This design was run with a modified .lib file in place of the original IHP SG13G2 PDK's. Gate delays, capacitances and power were changed (see the excerpt below), so these are not the results of the original IHP SG13G2. The PDK's .lef, .gds and wire RC files are unchanged.

<file path="src/rtl/df_mon_pkg.sv">
// Shared definitions for the dataflow activity monitor.
//   proc_state_e        : per-process tracking state (IDLE, ACTIVE, DONE_WAIT)
//   FIFO/PROC/MOD_WORDS : number of readout words per tracked object
//   proc_base/mod_base/cycle_addr : readout word bases derived from NF/NP/NM
package df_mon_pkg;

    typedef enum logic [1:0] {
        IDLE      = 2'd0,
        ACTIVE    = 2'd1,
        DONE_WAIT = 2'd2
    } proc_state_e;

    localparam int FIFO_WORDS = 4;
    localparam int PROC_WORDS = 4;
    localparam int MOD_WORDS  = 2;

    function automatic int proc_base(input int nf);
        return nf * FIFO_WORDS;
    endfunction

    function automatic int mod_base(input int nf, input int np);
        return nf * FIFO_WORDS + np * PROC_WORDS;
    endfunction

    function automatic int cycle_addr(input int nf, input int np, input int nm);
        return mod_base(nf, np) + nm * MOD_WORDS;
    endfunction

endpackage

</file>
<file path="src/rtl/sat_counter.sv">
// Saturating event counter.
//   clock : rising-edge clock
//   reset : asynchronous active-low reset, clears q
//   inc   : count one event this cycle
//   hold  : freeze the counter (overrides inc)
//   q     : current count, sticks at all-ones
module sat_counter #(
    parameter int CW = 32
) (
    input  logic          clock,
    input  logic          reset,
    input  logic          inc,
    input  logic          hold,
    output logic [CW-1:0] q
);

    logic [CW-1:0] q_reg;

    always_ff @(posedge clock or negedge reset) begin
        if (!reset) begin
            q_reg <= '0;
        end else if (inc && !hold && (q_reg != '1)) begin
            q_reg <= q_reg + CW'(1);
        end
    end

    assign q = q_reg;

endmodule

</file>
<file path="src/rtl/df_activity_monitor.sv">
// Activity monitor for an HLS dataflow region. Taps the FIFO, process and
// sub-module handshakes and keeps occupancy, blocking, stall and busy
// statistics, readable through a registered word-addressed port.
//   clock, reset            : clock and asynchronous active-low reset
//   finish                  : end of run; statistics freeze from the next cycle
//   fifo_*                  : per-channel push/pop strobes and blocked flags
//   proc_*                  : per-process handshakes and stall flags
//   mod_*                   : per-module handshakes
//   rd_addr / rd_data       : word select and registered read data (1-cycle latency)
//   frozen                  : statistics frozen
//   proc_state              : 2-bit state code per process
//   mod_busy                : busy flag per module
module df_activity_monitor
    import df_mon_pkg::*;
#(
    parameter int NF = 6,
    parameter int NP = 3,
    parameter int NM = 3,
    parameter int CW = 32,
    parameter int AW = 6
) (
    input  logic            clock,
    input  logic            reset,
    input  logic            finish,
    input  logic [NF-1:0]   fifo_rd_en,
    input  logic [NF-1:0]   fifo_wr_en,
    input  logic [NF-1:0]   fifo_rd_block,
    input  logic [NF-1:0]   fifo_wr_block,
    input  logic [NP-1:0]   proc_ap_start,
    input  logic [NP-1:0]   proc_ap_ready,
    input  logic [NP-1:0]   proc_ap_done,
    input  logic [NP-1:0]   proc_ap_continue,
    input  logic [NP-1:0]   proc_real_start,
    input  logic [NP-1:0]   proc_pin_stall,
    input  logic [NP-1:0]   proc_pout_stall,
    input  logic [NM-1:0]   mod_ap_start,
    input  logic [NM-1:0]   mod_ap_ready,
    input  logic [NM-1:0]   mod_ap_done,
    input  logic [NM-1:0]   mod_ap_continue,
    input  logic [AW-1:0]   rd_addr,
    output logic [CW-1:0]   rd_data,
    output logic            frozen,
    output logic [2*NP-1:0] proc_state,
    output logic [NM-1:0]   mod_busy
);

    localparam int PROC_BASE = proc_base(NF);
    localparam int MOD_BASE  = mod_base(NF, NP);
    localparam int CYC_ADDR  = cycle_addr(NF, NP, NM);
    localparam int NW        = CYC_ADDR + 1;

    logic          frozen_reg;
    logic [CW-1:0] words [NW];
    logic [CW-1:0] rd_data_reg, rd_data_next;

    // Process tracking keys off real_start rather than ap_start, and ap_ready
    // carries no information the statistics need; kept on the port list so
    // the monitor taps the full handshake bundle.
    logic unused_handshakes;
    assign unused_handshakes = ^{proc_ap_start, proc_ap_ready, mod_ap_ready};

    // Freeze takes effect one cycle after finish, so events in the finish
    // cycle itself are still counted.
    always_ff @(posedge clock or negedge reset) begin
        if (!reset) begin
            frozen_reg <= 1'b0;
        end else if (finish) begin
            frozen_reg <= 1'b1;
        end
    end

    sat_counter #(.CW(CW)) u_cycle_count (
        .clock(clock), .reset(reset), .inc(1'b1), .hold(frozen_reg), .q(words[CYC_ADDR])
    );

    genvar gi;

    // FIFO trackers
    for (gi = 0; gi < NF; gi++) begin : g_fifo
        logic [CW-1:0] depth_reg, depth_next, max_reg;

        always_comb begin
            depth_next = depth_reg;
            if (fifo_wr_en[gi] && !fifo_rd_en[gi]) begin
                if (depth_reg != '1) depth_next = depth_reg + CW'(1);
            end else if (fifo_rd_en[gi] && !fifo_wr_en[gi]) begin
                // A pop seen at zero depth is clamped rather than wrapping.
                if (depth_reg != '0) depth_next = depth_reg - CW'(1);
            end
        end

        always_ff @(posedge clock or negedge reset) begin
            if (!reset) begin
                depth_reg <= '0;
                max_reg   <= '0;
            end else if (!frozen_reg) begin
                depth_reg <= depth_next;
                if (depth_next > max_reg) max_reg <= depth_next;
            end
        end

        sat_counter #(.CW(CW)) u_rd_block (
            .clock(clock), .reset(reset), .inc(fifo_rd_block[gi]), .hold(frozen_reg),
            .q(words[FIFO_WORDS*gi + 2])
        );
        sat_counter #(.CW(CW)) u_wr_block (
            .clock(clock), .reset(reset), .inc(fifo_wr_block[gi]), .hold(frozen_reg),
            .q(words[FIFO_WORDS*gi + 3])
        );

        assign words[FIFO_WORDS*gi + 0] = depth_reg;
        assign words[FIFO_WORDS*gi + 1] = max_reg;
    end

    // Dataflow process trackers
    for (gi = 0; gi < NP; gi++) begin : g_proc
        proc_state_e state_reg, state_next;
        logic        iter_inc;
        logic        is_active;

        always_comb begin
            state_next = state_reg;
            iter_inc   = 1'b0;
            case (state_reg)
                IDLE: begin
                    if (proc_real_start[gi]) state_next = ACTIVE;
                end
                ACTIVE: begin
                    if (proc_ap_done[gi]) begin
                        if (proc_ap_continue[gi]) begin
                            iter_inc   = 1'b1;
                            state_next = proc_real_start[gi] ? ACTIVE : IDLE;
                        end else begin
                            state_next = DONE_WAIT;
                        end
                    end
                end
                DONE_WAIT: begin
                    // Iteration completes only once the consumer lets it go.
                    if (proc_ap_continue[gi]) begin
                        iter_inc   = 1'b1;
                        state_next = proc_real_start[gi] ? ACTIVE : IDLE;
                    end
                end
                default: state_next = IDLE;
            endcase
        end

        always_ff @(posedge clock or negedge reset) begin
            if (!reset) begin
                state_reg <= IDLE;
            end else if (!frozen_reg) begin
                state_reg <= state_next;
            end
        end

        assign is_active = (state_reg == ACTIVE);

        sat_counter #(.CW(CW)) u_iter (
            .clock(clock), .reset(reset), .inc(iter_inc), .hold(frozen_reg),
            .q(words[PROC_BASE + PROC_WORDS*gi + 0])
        );
        sat_counter #(.CW(CW)) u_active (
            .clock(clock), .reset(reset), .inc(is_active), .hold(frozen_reg),
            .q(words[PROC_BASE + PROC_WORDS*gi + 1])
        );
        sat_counter #(.CW(CW)) u_in_stall (
            .clock(clock), .reset(reset), .inc(is_active && proc_pin_stall[gi]), .hold(frozen_reg),
            .q(words[PROC_BASE + PROC_WORDS*gi + 2])
        );
        sat_counter #(.CW(CW)) u_out_stall (
            .clock(clock), .reset(reset), .inc(is_active && proc_pout_stall[gi]), .hold(frozen_reg),
            .q(words[PROC_BASE + PROC_WORDS*gi + 3])
        );

        assign proc_state[2*gi +: 2] = state_reg;
    end

    // Non-dataflow module trackers
    for (gi = 0; gi < NM; gi++) begin : g_mod
        logic busy_reg, busy_next;
        logic call_done;

        assign call_done = mod_ap_done[gi] && mod_ap_continue[gi];

        // While busy, a back-to-back start in the completing cycle keeps the
        // module busy for the next call.
        always_comb begin
            busy_next = busy_reg ? (!call_done || mod_ap_start[gi]) : mod_ap_start[gi];
        end

        always_ff @(posedge clock or negedge reset) begin
            if (!reset) begin
                busy_reg <= 1'b0;
            end else if (!frozen_reg) begin
                busy_reg <= busy_next;
            end
        end

        sat_counter #(.CW(CW)) u_calls (
            .clock(clock), .reset(reset), .inc(call_done), .hold(frozen_reg),
            .q(words[MOD_BASE + MOD_WORDS*gi + 0])
        );
        sat_counter #(.CW(CW)) u_busy_cycles (
            .clock(clock), .reset(reset), .inc(busy_reg), .hold(frozen_reg),
            .q(words[MOD_BASE + MOD_WORDS*gi + 1])
        );

        assign mod_busy[gi] = busy_reg;
    end

    // Readout mux; addresses past the cycle counter fall through to zero.
    always_comb begin
        rd_data_next = '0;
        for (int i = 0; i < NW; i++) begin
            if (rd_addr == AW'(i)) rd_data_next = words[i];
        end
    end

    always_ff @(posedge clock or negedge reset) begin
        if (!reset) begin
            rd_data_reg <= '0;
        end else begin
            rd_data_reg <= rd_data_next;
        end
    end

    assign rd_data = rd_data_reg;
    assign frozen  = frozen_reg;

endmodule

</file>
<file path="config.mk">
export PLATFORM = ihp-sg13g2
export DESIGN_NAME = df_activity_monitor
export DESIGN_NICKNAME = d
export VERILOG_FILES = /design/src/rtl/df_mon_pkg.sv /design/src/rtl/sat_counter.sv /design/src/rtl/df_activity_monitor.sv
export SDC_FILE = /design/constraint.sdc
export NUM_CORES = 2
export LEC_CHECK = 0
export BUFFER_PORTS_ARGS = -buffer_cell sg13g2_buf_4
export CAP_MARGIN = 20
export CORE_MARGIN = 20
export CORE_UTILIZATION = 60
export CTS_CLUSTER_DIAMETER = 60
export CTS_CLUSTER_SIZE = 7
export DETAILED_ROUTE_END_ITERATION = 8
export LIB_FILES = /design/modified/sg13g2_stdcell_typ_1p20V_25C.lib
export PLACE_DENSITY_LB_ADDON = 0.05
export SLEW_MARGIN = 5
export SYNTH_ARGS = -nofsm -noshare
export SYNTH_HDL_FRONTEND = slang
export SYNTH_SLANG_ARGS = --single-unit
</file>
<file path="constraint.sdc">
create_clock -name clock -period 12.2 [get_ports clock]
set_input_delay 2.44 -clock clock [delete_from_list [all_inputs] [get_ports clock]]
set_output_delay 2.44 -clock clock [all_outputs]
set_load 0.05 [all_outputs]
</file>
<file path="ihp-sg13g2_excerpts/config.mk">
# From ihp-sg13g2/config.mk (excerpt)
# The design's config.mk overrides what is set with ?=.
export DONT_USE_CELLS += \
sg13g2_lgcp_1 \
sg13g2_sighold \
sg13g2_slgcp_1 \
sg13g2_dfrbp_2
export MIN_ROUTING_LAYER    ?= Metal2
export MAX_ROUTING_LAYER    ?= Metal5
</file>
<file path="ihp-sg13g2_excerpts/tech.lef">
# From ihp-sg13g2/lef/sg13g2_tech.lef (excerpt)
LAYER Metal1
  TYPE ROUTING ;
  DIRECTION HORIZONTAL ;
  PITCH 0.42 ;
  WIDTH 0.16 ;
END Metal1
LAYER Metal2
  TYPE ROUTING ;
  DIRECTION VERTICAL ;
  PITCH 0.48 ;
  WIDTH 0.20 ;
END Metal2
LAYER Metal3
  TYPE ROUTING ;
  DIRECTION HORIZONTAL ;
  PITCH 0.42 ;
  WIDTH 0.20 ;
END Metal3
LAYER Metal4
  TYPE ROUTING ;
  DIRECTION VERTICAL ;
  PITCH 0.48 ;
  WIDTH 0.20 ;
END Metal4
LAYER Metal5
  TYPE ROUTING ;
  DIRECTION HORIZONTAL ;
  PITCH 0.42 ;
  WIDTH 0.20 ;
END Metal5
# From ihp-sg13g2/lef/sg13g2_stdcell.lef (excerpt)
SITE CoreSite
  CLASS CORE ;
  SIZE 0.48 BY 3.78 ;
END CoreSite
</file>
<file path="ihp-sg13g2_excerpts/setRC.tcl">
# From ihp-sg13g2/setRC.tcl (excerpt)
# Resistance in kohm and capacitance in pF, per um of wire. Final timing uses extracted values instead.
set_layer_rc -layer Metal2 -resistance 2.53519E-03 -capacitance 1.69121E-04
set_layer_rc -layer Metal3 -resistance 1.54329E-03 -capacitance 1.82832E-04
set_layer_rc -layer Metal4 -resistance 6.31424E-04 -capacitance 1.66454E-04
set_layer_rc -layer Metal5 -resistance 6.84051E-04 -capacitance 8.57431E-05
set_wire_rc -signal -resistance 2.07259E-03 -capacitance 1.73072E-04
set_wire_rc -clock -resistance 2.48603E-03 -capacitance 1.44812E-04
</file>
<file path="ihp-sg13g2_excerpts/modified/cells.lib">
/* Modified .lib (not the original IHP SG13G2 values) */
/* An excerpt, not the whole library; the values are the modified ones that the flow read. It holds,
   for a selection of cell families, the type with the most instances after synthesis. Some cells of
   the worst setup path after layout are included. Some of that path's arcs have their delay table,
   with only the index points near the path's slews and loads. Of an arc's conditions, only those
   that set its delay on the path are kept. Further tables are examples, with their first few index
   points only. Everything else is left out. */
/* /design/modified/sg13g2_stdcell_typ_1p20V_25C.lib (modified) */
library (sg13g2_stdcell_typ_1p20V_25C) {
  delay_model : table_lookup;
  capacitive_load_unit (1,pf);
  leakage_power_unit : "1pW";
  time_unit : "1ns";
  voltage_unit : "1V";
  input_threshold_pct_fall : 50;
  input_threshold_pct_rise : 50;
  nom_voltage : 1.2;
  output_threshold_pct_fall : 50;
  output_threshold_pct_rise : 50;
  slew_lower_threshold_pct_fall : 20;
  slew_lower_threshold_pct_rise : 20;
  slew_upper_threshold_pct_fall : 80;
  slew_upper_threshold_pct_rise : 80;
  power_lut_template (POWER_7x7ds1) {
    variable_1 : input_transition_time;
    variable_2 : total_output_net_capacitance;
  }
  lu_table_template (TIMING_DELAY_7x7ds1) {
    variable_1 : input_net_transition;
    variable_2 : total_output_net_capacitance;
  }
  power_lut_template (passive_POWER_7x1ds1) {
    variable_1 : input_transition_time;
  }
  cell (sg13g2_a221oi_1) {
    area : 14.5152;
    pin (Y) {
      direction : "output";
      function : "!((A1*A2)+(B1*B2)+C1)";
      timing () {
        related_pin : "C1";
        timing_sense : negative_unate;
        timing_type : combinational;
        when : "(!A1 * !A2 * B1 * !B2)";
        cell_fall (TIMING_DELAY_7x7ds1) {
          index_1 ("0.0966, 0.174, 0.3294");
          index_2 ("0.0234, 0.039");
          values ( \
            "0.220603, 0.287628", \
            "0.283441, 0.361798", \
            "0.378055, 0.478061" \
          );
        }
      }
    }
    pin (A1) {
      direction : "input";
      capacitance : 0.00195792;
    }
    pin (A2) {
      direction : "input";
      capacitance : 0.00198163;
    }
    pin (B1) {
      direction : "input";
      capacitance : 0.00193019;
    }
    pin (B2) {
      direction : "input";
      capacitance : 0.00199359;
    }
    pin (C1) {
      direction : "input";
      capacitance : 0.00188489;
    }
  }
  cell (sg13g2_a22oi_1) {
    area : 10.8486;
    cell_leakage_power : 386.045;
    pin (Y) {
      direction : "output";
      function : "!((A1*A2)+(B1*B2))";
    }
    pin (A1) {
      direction : "input";
      capacitance : 0.00204838;
    }
    pin (A2) {
      direction : "input";
      capacitance : 0.00204316;
    }
    pin (B1) {
      direction : "input";
      capacitance : 0.00200499;
    }
    pin (B2) {
      direction : "input";
      capacitance : 0.00199016;
    }
  }
  cell (sg13g2_and2_1) {
    area : 9.072;
    cell_leakage_power : 176.141;
    pin (X) {
      direction : "output";
      function : "(A*B)";
      timing () {
        related_pin : "A";
        timing_sense : positive_unate;
        timing_type : combinational;
        cell_rise (TIMING_DELAY_7x7ds1) {
          index_1 ("0.0186, 0.0966");
          index_2 ("0.001, 0.0234, 0.039");
          values ( \
            "0.0749162, 0.152643, 0.202027", \
            "0.111291, 0.190117, 0.239415" \
          );
        }
      }
    }
    pin (A) {
      direction : "input";
      capacitance : 0.00188149;
    }
    pin (B) {
      direction : "input";
      capacitance : 0.00187673;
    }
  }
  cell (sg13g2_buf_1) {
    area : 7.2576;
    cell_leakage_power : 231.666;
    pin (X) {
      direction : "output";
      function : "A";
      timing () {
        related_pin : "A";
        timing_sense : positive_unate;
        timing_type : combinational;
        cell_fall (TIMING_DELAY_7x7ds1) {
          index_1 ("0.0186, 0.0966, 0.174");
          index_2 ("0.001, 0.0234, 0.039");
          values ( \
            "0.0700887, 0.143495, 0.189889", \
            "0.11369, 0.189041, 0.235523", \
            "0.14021, 0.217407, 0.264034" \
          );
        }
      }
      internal_power () {
        related_pin : "A";
        rise_power (POWER_7x7ds1) {
          index_1 ("0.0186, 0.0966, 0.174");
          index_2 ("0.001, 0.0234");
          values ( \
            "0.00691445, 0.00741055", \
            "0.00658609, 0.00699272", \
            "0.00663206, 0.00693036" \
          );
        }
      }
    }
    pin (A) {
      direction : "input";
      capacitance : 0.00174281;
    }
  }
  cell (sg13g2_dfrbpq_1) {
    area : 48.9888;
    cell_leakage_power : 1301.82;
    pin (Q) {
      direction : "output";
      function : "IQ";
      timing () {
        related_pin : "CLK";
        timing_sense : non_unate;
        timing_type : rising_edge;
        cell_rise (TIMING_DELAY_7x7ds1) {
          index_1 ("0.0186, 0.0966, 0.174");
          index_2 ("0.001, 0.0234, 0.039");
          values ( \
            "0.168817, 0.23928, 0.286062", \
            "0.209394, 0.280478, 0.327385", \
            "0.237116, 0.30807, 0.354965" \
          );
        }
      }
    }
    pin (CLK) {
      direction : "input";
      capacitance : 0.00213265;
      internal_power () {
        rise_power (passive_POWER_7x1ds1) {
          index_1 ("0.0186, 0.0966");
          values ( \
            "0.0113782, 0.0109803" \
          );
        }
      }
    }
    pin (D) {
      direction : "input";
      capacitance : 0.00109311;
    }
    pin (RESET_B) {
      direction : "input";
      capacitance : 0.00391673;
    }
    ff (IQ,IQN) {
      clear : "RESET_B'";
      clocked_on : "CLK";
      next_state : "D";
    }
  }
  cell (sg13g2_inv_1) {
    area : 5.4432;
    cell_leakage_power : 159.398;
    pin (Y) {
      direction : "output";
      function : "!(A)";
      timing () {
        related_pin : "A";
        timing_sense : negative_unate;
        timing_type : combinational;
        cell_rise (TIMING_DELAY_7x7ds1) {
          index_1 ("0.0186, 0.0966, 0.174");
          index_2 ("0.001, 0.0234");
          values ( \
            "0.0351656, 0.145174", \
            "0.0681151, 0.217818", \
            "0.0845754, 0.275361" \
          );
        }
      }
    }
    pin (A) {
      direction : "input";
      capacitance : 0.00215059;
    }
  }
  cell (sg13g2_mux2_1) {
    area : 18.144;
    cell_leakage_power : 431.093;
    pin (X) {
      direction : "output";
      function : "(!S*A0)+(S*A1)";
      timing () {
        related_pin : "S";
        timing_sense : negative_unate;
        timing_type : combinational;
        when : "(A0 * !A1)";
        cell_fall (TIMING_DELAY_7x7ds1) {
          index_1 ("0.0966, 0.174, 0.3294, 0.6408");
          index_2 ("0.001, 0.0234");
          values ( \
            "0.292386, 0.404595", \
            "0.328552, 0.44056", \
            "0.380429, 0.492597", \
            "0.456309, 0.568517" \
          );
        }
      }
    }
    pin (A0) {
      direction : "input";
      capacitance : 0.0020298;
    }
    pin (A1) {
      direction : "input";
      capacitance : 0.00210577;
    }
    pin (S) {
      direction : "input";
      capacitance : 0.00368673;
    }
  }
  cell (sg13g2_nand2_1) {
    area : 7.2576;
    cell_leakage_power : 108.057;
    pin (Y) {
      direction : "output";
      function : "!(A*B)";
    }
    pin (A) {
      direction : "input";
      capacitance : 0.00279935;
    }
    pin (B) {
      direction : "input";
      capacitance : 0.00288878;
    }
  }
  cell (sg13g2_nand4_1) {
    area : 10.8864;
    pin (Y) {
      direction : "output";
      function : "!(A*B*C*D)";
      timing () {
        related_pin : "A";
        timing_sense : negative_unate;
        timing_type : combinational;
        cell_fall (TIMING_DELAY_7x7ds1) {
          index_1 ("0.174, 0.3294");
          index_2 ("0.001, 0.0234");
          values ( \
            "0.145435, 0.432925", \
            "0.183133, 0.518838" \
          );
        }
      }
    }
    pin (A) {
      direction : "input";
      capacitance : 0.0027849;
    }
    pin (B) {
      direction : "input";
      capacitance : 0.00292003;
    }
    pin (C) {
      direction : "input";
      capacitance : 0.0029382;
    }
    pin (D) {
      direction : "input";
      capacitance : 0.00290936;
    }
  }
  cell (sg13g2_nor2_1) {
    area : 7.2576;
    cell_leakage_power : 170.822;
    pin (Y) {
      direction : "output";
      function : "!(A+B)";
      timing () {
        related_pin : "B";
        timing_sense : negative_unate;
        timing_type : combinational;
        cell_rise (TIMING_DELAY_7x7ds1) {
          index_1 ("0.3294, 0.6408");
          index_2 ("0.001, 0.0234, 0.039");
          values ( \
            "0.139183, 0.468837, 0.629328", \
            "0.175278, 0.608428, 0.806791" \
          );
        }
      }
    }
    pin (A) {
      direction : "input";
      capacitance : 0.00228051;
    }
    pin (B) {
      direction : "input";
      capacitance : 0.00218929;
    }
  }
  cell (sg13g2_o21ai_1) {
    area : 9.072;
    cell_leakage_power : 282.407;
    pin (Y) {
      direction : "output";
      function : "!((A1+A2)*B1)";
      timing () {
        related_pin : "B1";
        timing_sense : negative_unate;
        timing_type : combinational;
        when : "(!A1 * A2)";
        cell_rise (TIMING_DELAY_7x7ds1) {
          index_1 ("0.3294, 0.6408, 1.263");
          index_2 ("0.001, 0.0234");
          values ( \
            "0.125201, 0.376859", \
            "0.161892, 0.512089", \
            "0.211177, 0.696542" \
          );
        }
      }
    }
    pin (A1) {
      direction : "input";
      capacitance : 0.00273096;
    }
    pin (A2) {
      direction : "input";
      capacitance : 0.00270589;
    }
    pin (B1) {
      direction : "input";
      capacitance : 0.0025998;
    }
  }
  cell (sg13g2_or2_1) {
    area : 9.072;
    cell_leakage_power : 309.068;
    pin (X) {
      direction : "output";
      function : "(A+B)";
      timing () {
        related_pin : "A";
        timing_sense : positive_unate;
        timing_type : combinational;
        cell_rise (TIMING_DELAY_7x7ds1) {
          index_1 ("0.0186, 0.0966");
          index_2 ("0.001, 0.0234");
          values ( \
            "0.069331, 0.150479", \
            "0.115042, 0.196834" \
          );
        }
      }
    }
    pin (A) {
      direction : "input";
      capacitance : 0.00204906;
    }
    pin (B) {
      direction : "input";
      capacitance : 0.00190661;
    }
  }
  cell (sg13g2_xnor2_1) {
    area : 14.5152;
    cell_leakage_power : 477.179;
    pin (Y) {
      direction : "output";
      function : "!(A^B)";
      timing () {
        related_pin : "B";
        timing_sense : positive_unate;
        timing_type : combinational;
        when : "A";
        cell_fall (TIMING_DELAY_7x7ds1) {
          index_1 ("0.174, 0.3294, 0.6408");
          index_2 ("0.001, 0.0234");
          values ( \
            "0.237021, 0.417179", \
            "0.293654, 0.478827", \
            "0.370348, 0.563137" \
          );
        }
      }
      internal_power () {
        related_pin : "B";
        rise_power (POWER_7x7ds1) {
          index_1 ("0.0186, 0.0966, 0.174");
          index_2 ("0.001, 0.0234");
          values ( \
            "0.0107388, 0.0106942", \
            "0.0102836, 0.0104964", \
            "0.0102911, 0.0105152" \
          );
        }
      }
    }
    pin (A) {
      direction : "input";
      capacitance : 0.0037666;
    }
    pin (B) {
      direction : "input";
      capacitance : 0.00340917;
    }
  }
}
</file>
(results with the modified .lib)
* Cells and area after synthesis, for the excerpt's cell types *
cells by type
  cell type         number  total area (µm²)
  buf_1             2065    14986.9
  dfrbpq_1          1418    69466.1
  nand2_1           809     5871.4
  a22oi_1           794     8613.8
  xnor2_1           769     11162.2
  nand4_1           536     5835.1
  nor2_1            523     3795.7
  o21ai_1           374     3392.9
  inv_1             349     1899.7
  mux2_1            270     4898.9
  and2_1            223     2023.1
  a221oi_1          143     2075.7
  or2_1             97      880.0
  other types (26)  3100    36298.9
  total             11470   171200.4

* Slew, load and delay along the final worst setup path *
With extracted wires. A load is pins plus wire; the timer also models wire resistance, so a delay can differ from the table's value at that load.

start of the path
  path type = input to register
  arrival at the input port = 2.4400 ns

arc by arc
  cell type  pins      edges         wire delay to the input (ns)  input transition (ns)  fanout  load (pF)  arc delay (ns)
  buf_4      A -> X    fall -> fall  0.0001                        0.0002                 4       0.0343     0.1011
  buf_1      A -> X    fall -> fall  0.0018                        0.0521                 8       0.0352     0.1976
  buf_1      A -> X    fall -> fall  0.0007                        0.1520                 5       0.0213     0.2020
  nand2b_1   A_N -> Y  fall -> fall  0.0002                        0.1011                 8       0.0416     0.3821
  nor2_1     B -> Y    fall -> rise  0.0004                        0.3484                 1       0.0038     0.1831
  nand4_1    C -> Y    rise -> fall  0.0000                        0.1604                 7       0.0524     0.7681
  o21ai_1    B1 -> Y   fall -> rise  0.0006                        0.8380                 1       0.0032     0.2163
  a221oi_1   C1 -> Y   rise -> fall  0.0000                        0.2038                 4       0.0284     0.3278
  xnor2_1    B -> Y    fall -> fall  0.0011                        0.4227                 1       0.0056     0.3555
  nor4_2     B -> Y    fall -> rise  0.0001                        0.2297                 2       0.0097     0.3358
  nand4_1    A -> Y    rise -> fall  0.0002                        0.2426                 2       0.0157     0.3648
  nor3_2     A -> Y    fall -> rise  0.0003                        0.3246                 2       0.0234     0.3846
  a21oi_2    A1 -> Y   rise -> fall  0.0012                        0.3082                 1       0.0033     0.1948
  a22oi_1    A1 -> Y   fall -> rise  0.0000                        0.1336                 7       0.0574     0.7678
  buf_1      A -> X    rise -> rise  0.0032                        0.8961                 8       0.0480     0.4567
  buf_1      A -> X    rise -> rise  0.0021                        0.2716                 6       0.0354     0.2981
  mux2_1     S -> X    rise -> fall  0.0005                        0.2006                 1       0.0033     0.3490

end of the path
  data arrival time = 8.3378 ns
  data required time = 12.6475 ns
  setup slack = 4.3098 ns

(results with the modified .lib)
==> flow_summary_export.csv <==
group,metric,value,unit
critical_path,cp_cell_sequence,"buf_4 -> buf_1 -> buf_1 -> nand2b_1 -> nor2_1 -> nand4_1 -> o21ai_1 -> a221oi_1 -> xnor2_1 -> nor4_2 -> nand4_1 -> nor3_2 -> a21oi_2 -> a22oi_1 -> buf_1 -> buf_1 -> mux2_1",
grt,grt-ovfl-total,0,
clock_network,cts_resized,0,
timing,slew_headroom,0.4050,
layout,stdcell_count,10119,
layout,drive_above_1_share,0.04923,
detailed_routing,dr.pass1.iters,7,
critical_path,path_common_cell,"buf_1",
detailed_routing,vias,83912,
grt,antenna_found_initial,8,
floorplan,nWellTaps,0,
synthesis,syn_area,171200,µm²
timing,fmax,126.7,MHz
clock_network,hold_buffers,0,
detailed_routing,drt-initial-drc-count,9556,
timing,setup_viol,0,
clock_network,cts.path.max_buffers,4,
clock_network,post-cts-setup-buffers,0,
synthesis,syn_avg_cell_area,14.93,µm²
synthesis,syn_nets,11536,
floorplan,fp.dieH,574.2,µm
detailed_routing,wirelength,543.3,mm
timing,fin_tns_setup,0,ps
timing,rsz0062_at_grt,"false",
detailed_routing,ant_nets,0,
critical_path,crit_arrival,8340,ps
clock_network,clk_pin_slew_worst_paths,30,ps
power_and_ir_drop,p_switching,2.285,mW
timing,min_period,7890,ps
grt,grt_pass1_wl,724.7,mm
power_and_ir_drop,clockPowerShare,0.408,
grt,grt_usage,0.2042,
power_and_ir_drop,p_int,11.15,mW
timing,skew,24.81,ps
power_and_ir_drop,switching_share,0.1698,
timing,worstMarginPinSlew,1492,ps
timing,finalCritPeriodShare,0.6467,
floorplan,core,282500,µm²
synthesis,ys_seq_area_frac,0.4058,
placed_design,dpl.cell_count,9786,
power_and_ir_drop,pwr-share-comb,0.076,
power_and_ir_drop,vdd_drop_max,4.481,mV
critical_path,max_stage_delay,770,ps
timing,fanout_violations,1,
clock_network,tritoncts,"done",
run,drv_cap,0,
timing,hold_viol_final,0,
synthesis,yosys_register_bits,1418,
critical_path,start_kind,"input port",
power_and_ir_drop,fin_total_pwr,13.45,mW
power_and_ir_drop,powerDensity,79.54,nW/µm²
detailed_routing,viasPerCell,8.293,
critical_path,crit_path_top_delay_cell,"nand4_1",
floorplan,die_w,574.2,µm
grt,grt_max_degree,17,
placed_design,hpwl,452.7,mm
floorplan,die_area,329700,µm²
critical_path,critPathMaxFanout,8,
placed_design,io_buffer_count,98,
hold_path,hp-class,"reg -> reg",
critical_path,cp_num_buf_inv,5,
critical_path,path_delay_family,"simple AND/OR/NAND/NOR gates",
synthesis,yosys_warnings,1,
critical_path,crit_required,12650,ps
grt,grt_pass1_vias,76077,
critical_path,path_class,"in -> reg",
synthesis,ys_types,39,
synthesis,synthFlopType,"dfrbpq_1",
floorplan,rows,140,
clock_network,h-tree-depth,5,
synthesis,netlist_instances,11470,
power_and_ir_drop,sequentialPowerShare,0.516,
clock_network,clk_latency,600,ps
floorplan,ios,108,
floorplan,start_util,0.6062,
placed_design,gp_congestion,0.7211,
detailed_routing,wl_per_cell,53.70,µm
clock_network,numCtsBuffers,270,
layout,n_fill_cell,14567,
clock_network,cts_sinks,1418,
layout,area_growth,-1.245,%
timing,finalMaxSlewViolations,0,
clock_network,root_buffer,"buf_16",
status,violations,"max-fanout violations",
status,outcome,"finished, violations left",
critical_path,endpoint_kind,"flip-flop",
power_and_ir_drop,p_leak,13020,nW
layout,final_nets,10124,
detailed_routing,remaining_drc_errors,0,
[per-stage QoR]
stage          area [µm²]    util  setup slack [ps]  hold WS [ps]
5_1_grt            169100  0.5986              4037         367.0
4_1_cts            169100  0.5986              4468         341.6
3_3_place_gp       155900  0.5519              3845         324.0
2_1_floorplan      171200       -              6415         314.4
3_5_place_dp       155900  0.5519              3747         330.9
6_report           169100  0.5987              4310         346.6
[area by class of cell]
type,count,area (µm²),share of cell area
antenna,3,16.33,0.00009657
clock buffer,289,12910,0.07636
clock inverter,41,270.3,0.001599
inverter,351,1914,0.01132
multi-input combinational,7063,76880,0.4546
sequential,1418,69470,0.4108
timing repair buffer,954,7639,0.04517
[routing by layer]
layer | track usage | wire length [µm] | vias to the layer above
Metal2 | 0.4284 | 212700 | 40305
Metal4 | 0.04937 | 72690 | 681
Metal5 | 0.01644 | 15920 | -
Metal3 | 0.3332 | 242100 | 6329
Metal1 | - | - | 36597
[worst min-delay path, delay by kind of cell, from the launching register on]
family | cells | cell delay, ps
simple gates | 1 | 50
flops | 1 | 190
compound gates | 1 | 70
[power groups by stage]
| stage | combinational (mW) | clock [mW] | sequential, mW |
|---|---|---|---|
| floorplan | 0.892 | 0 | 6.77 |
| global route | 1.11 | 5.61 | 6.96 |
| CTS | 0.996 | 5.43 | 6.94 |
| detailed placement | 0.990 | 0 | 7.00 |
| finish | 1.02 | 5.49 | 6.94 |
| global placement | 0.974 | 0 | 7.00 |
[logic make-up after synthesis]
group / Yosys count / share of synthesized area
mux: 270 / 0.02861
flops: 1418 / 0.4058
compound gates: 1716 / 0.1063
buf+inv: 2989 / 0.1454
xor+xnor: 1088 / 0.09225
simple gates: 3989 / 0.2217
[worst paths after layout]
| path | startpoint | to | slack, ps | cells after the start |
|---|---|---|---|---|
| max reg2reg | g_fifo[5].depth_reg[14] | g_fifo[5].max_reg[3] | 4740 | 13 |
| max | fifo_wr_en[2] | g_fifo[2].max_reg[22] | 4310 | 17 |
| min | g_fifo[3].depth_reg[10] | g_fifo[3].depth_reg[10] | 350 | 2 |
| min reg2reg | g_fifo[3].depth_reg[10] | g_fifo[3].depth_reg[10] | 350 | 2 |
| max in group asynchronous | reset | g_fifo[3].max_reg[1] | 6660 | 11 |
| min in group asynchronous | reset | g_fifo[1].max_reg[27] | 2370 | 2 |
[cell usage after synthesis, types with 143 or more instances]
master,count,area [µm²]
inv_1,349,1900
nand4_1,536,5835
nor4_1,200,2177
and2_1,223,2023
nor2_1,523,3796
xnor2_1,769,11160
o21ai_1,374,3393
and4_1,160,2322
buf_1,2065,14990
nand2_1,809,5871
a22oi_1,794,8614
xor2_1,319,4630
a221oi_1,143,2076
mux2_1,270,4899
buf_4,169,2453
dfrbpq_1,1418,69470
nand3_1,564,5117
buf_2,304,2758
a21oi_1,285,2586
nor3_1,236,2141
[cell usage in the layout (no fill, tap or decap), types with 135 or more instances in the layout]
cell type	netlist	routed
a21oi_1	285	285
a221oi_1	143	143
a22oi_1	794	794
and2_1	223	223
and3_1	135	135
and4_1	160	160
buf_1	2065	854
buf_16	19	280
dfrbpq_1	1418	1418
inv_1	349	376
mux2_1	270	270
nand2_1	809	809
nand3_1	564	564
nand4_1	536	536
nor2_1	523	523
nor2b_1	138	138
nor3_1	236	236
nor4_1	200	200
o21ai_1	374	374
xnor2_1	769	769
xor2_1	319	319
(Power assumes the default switching activity.)
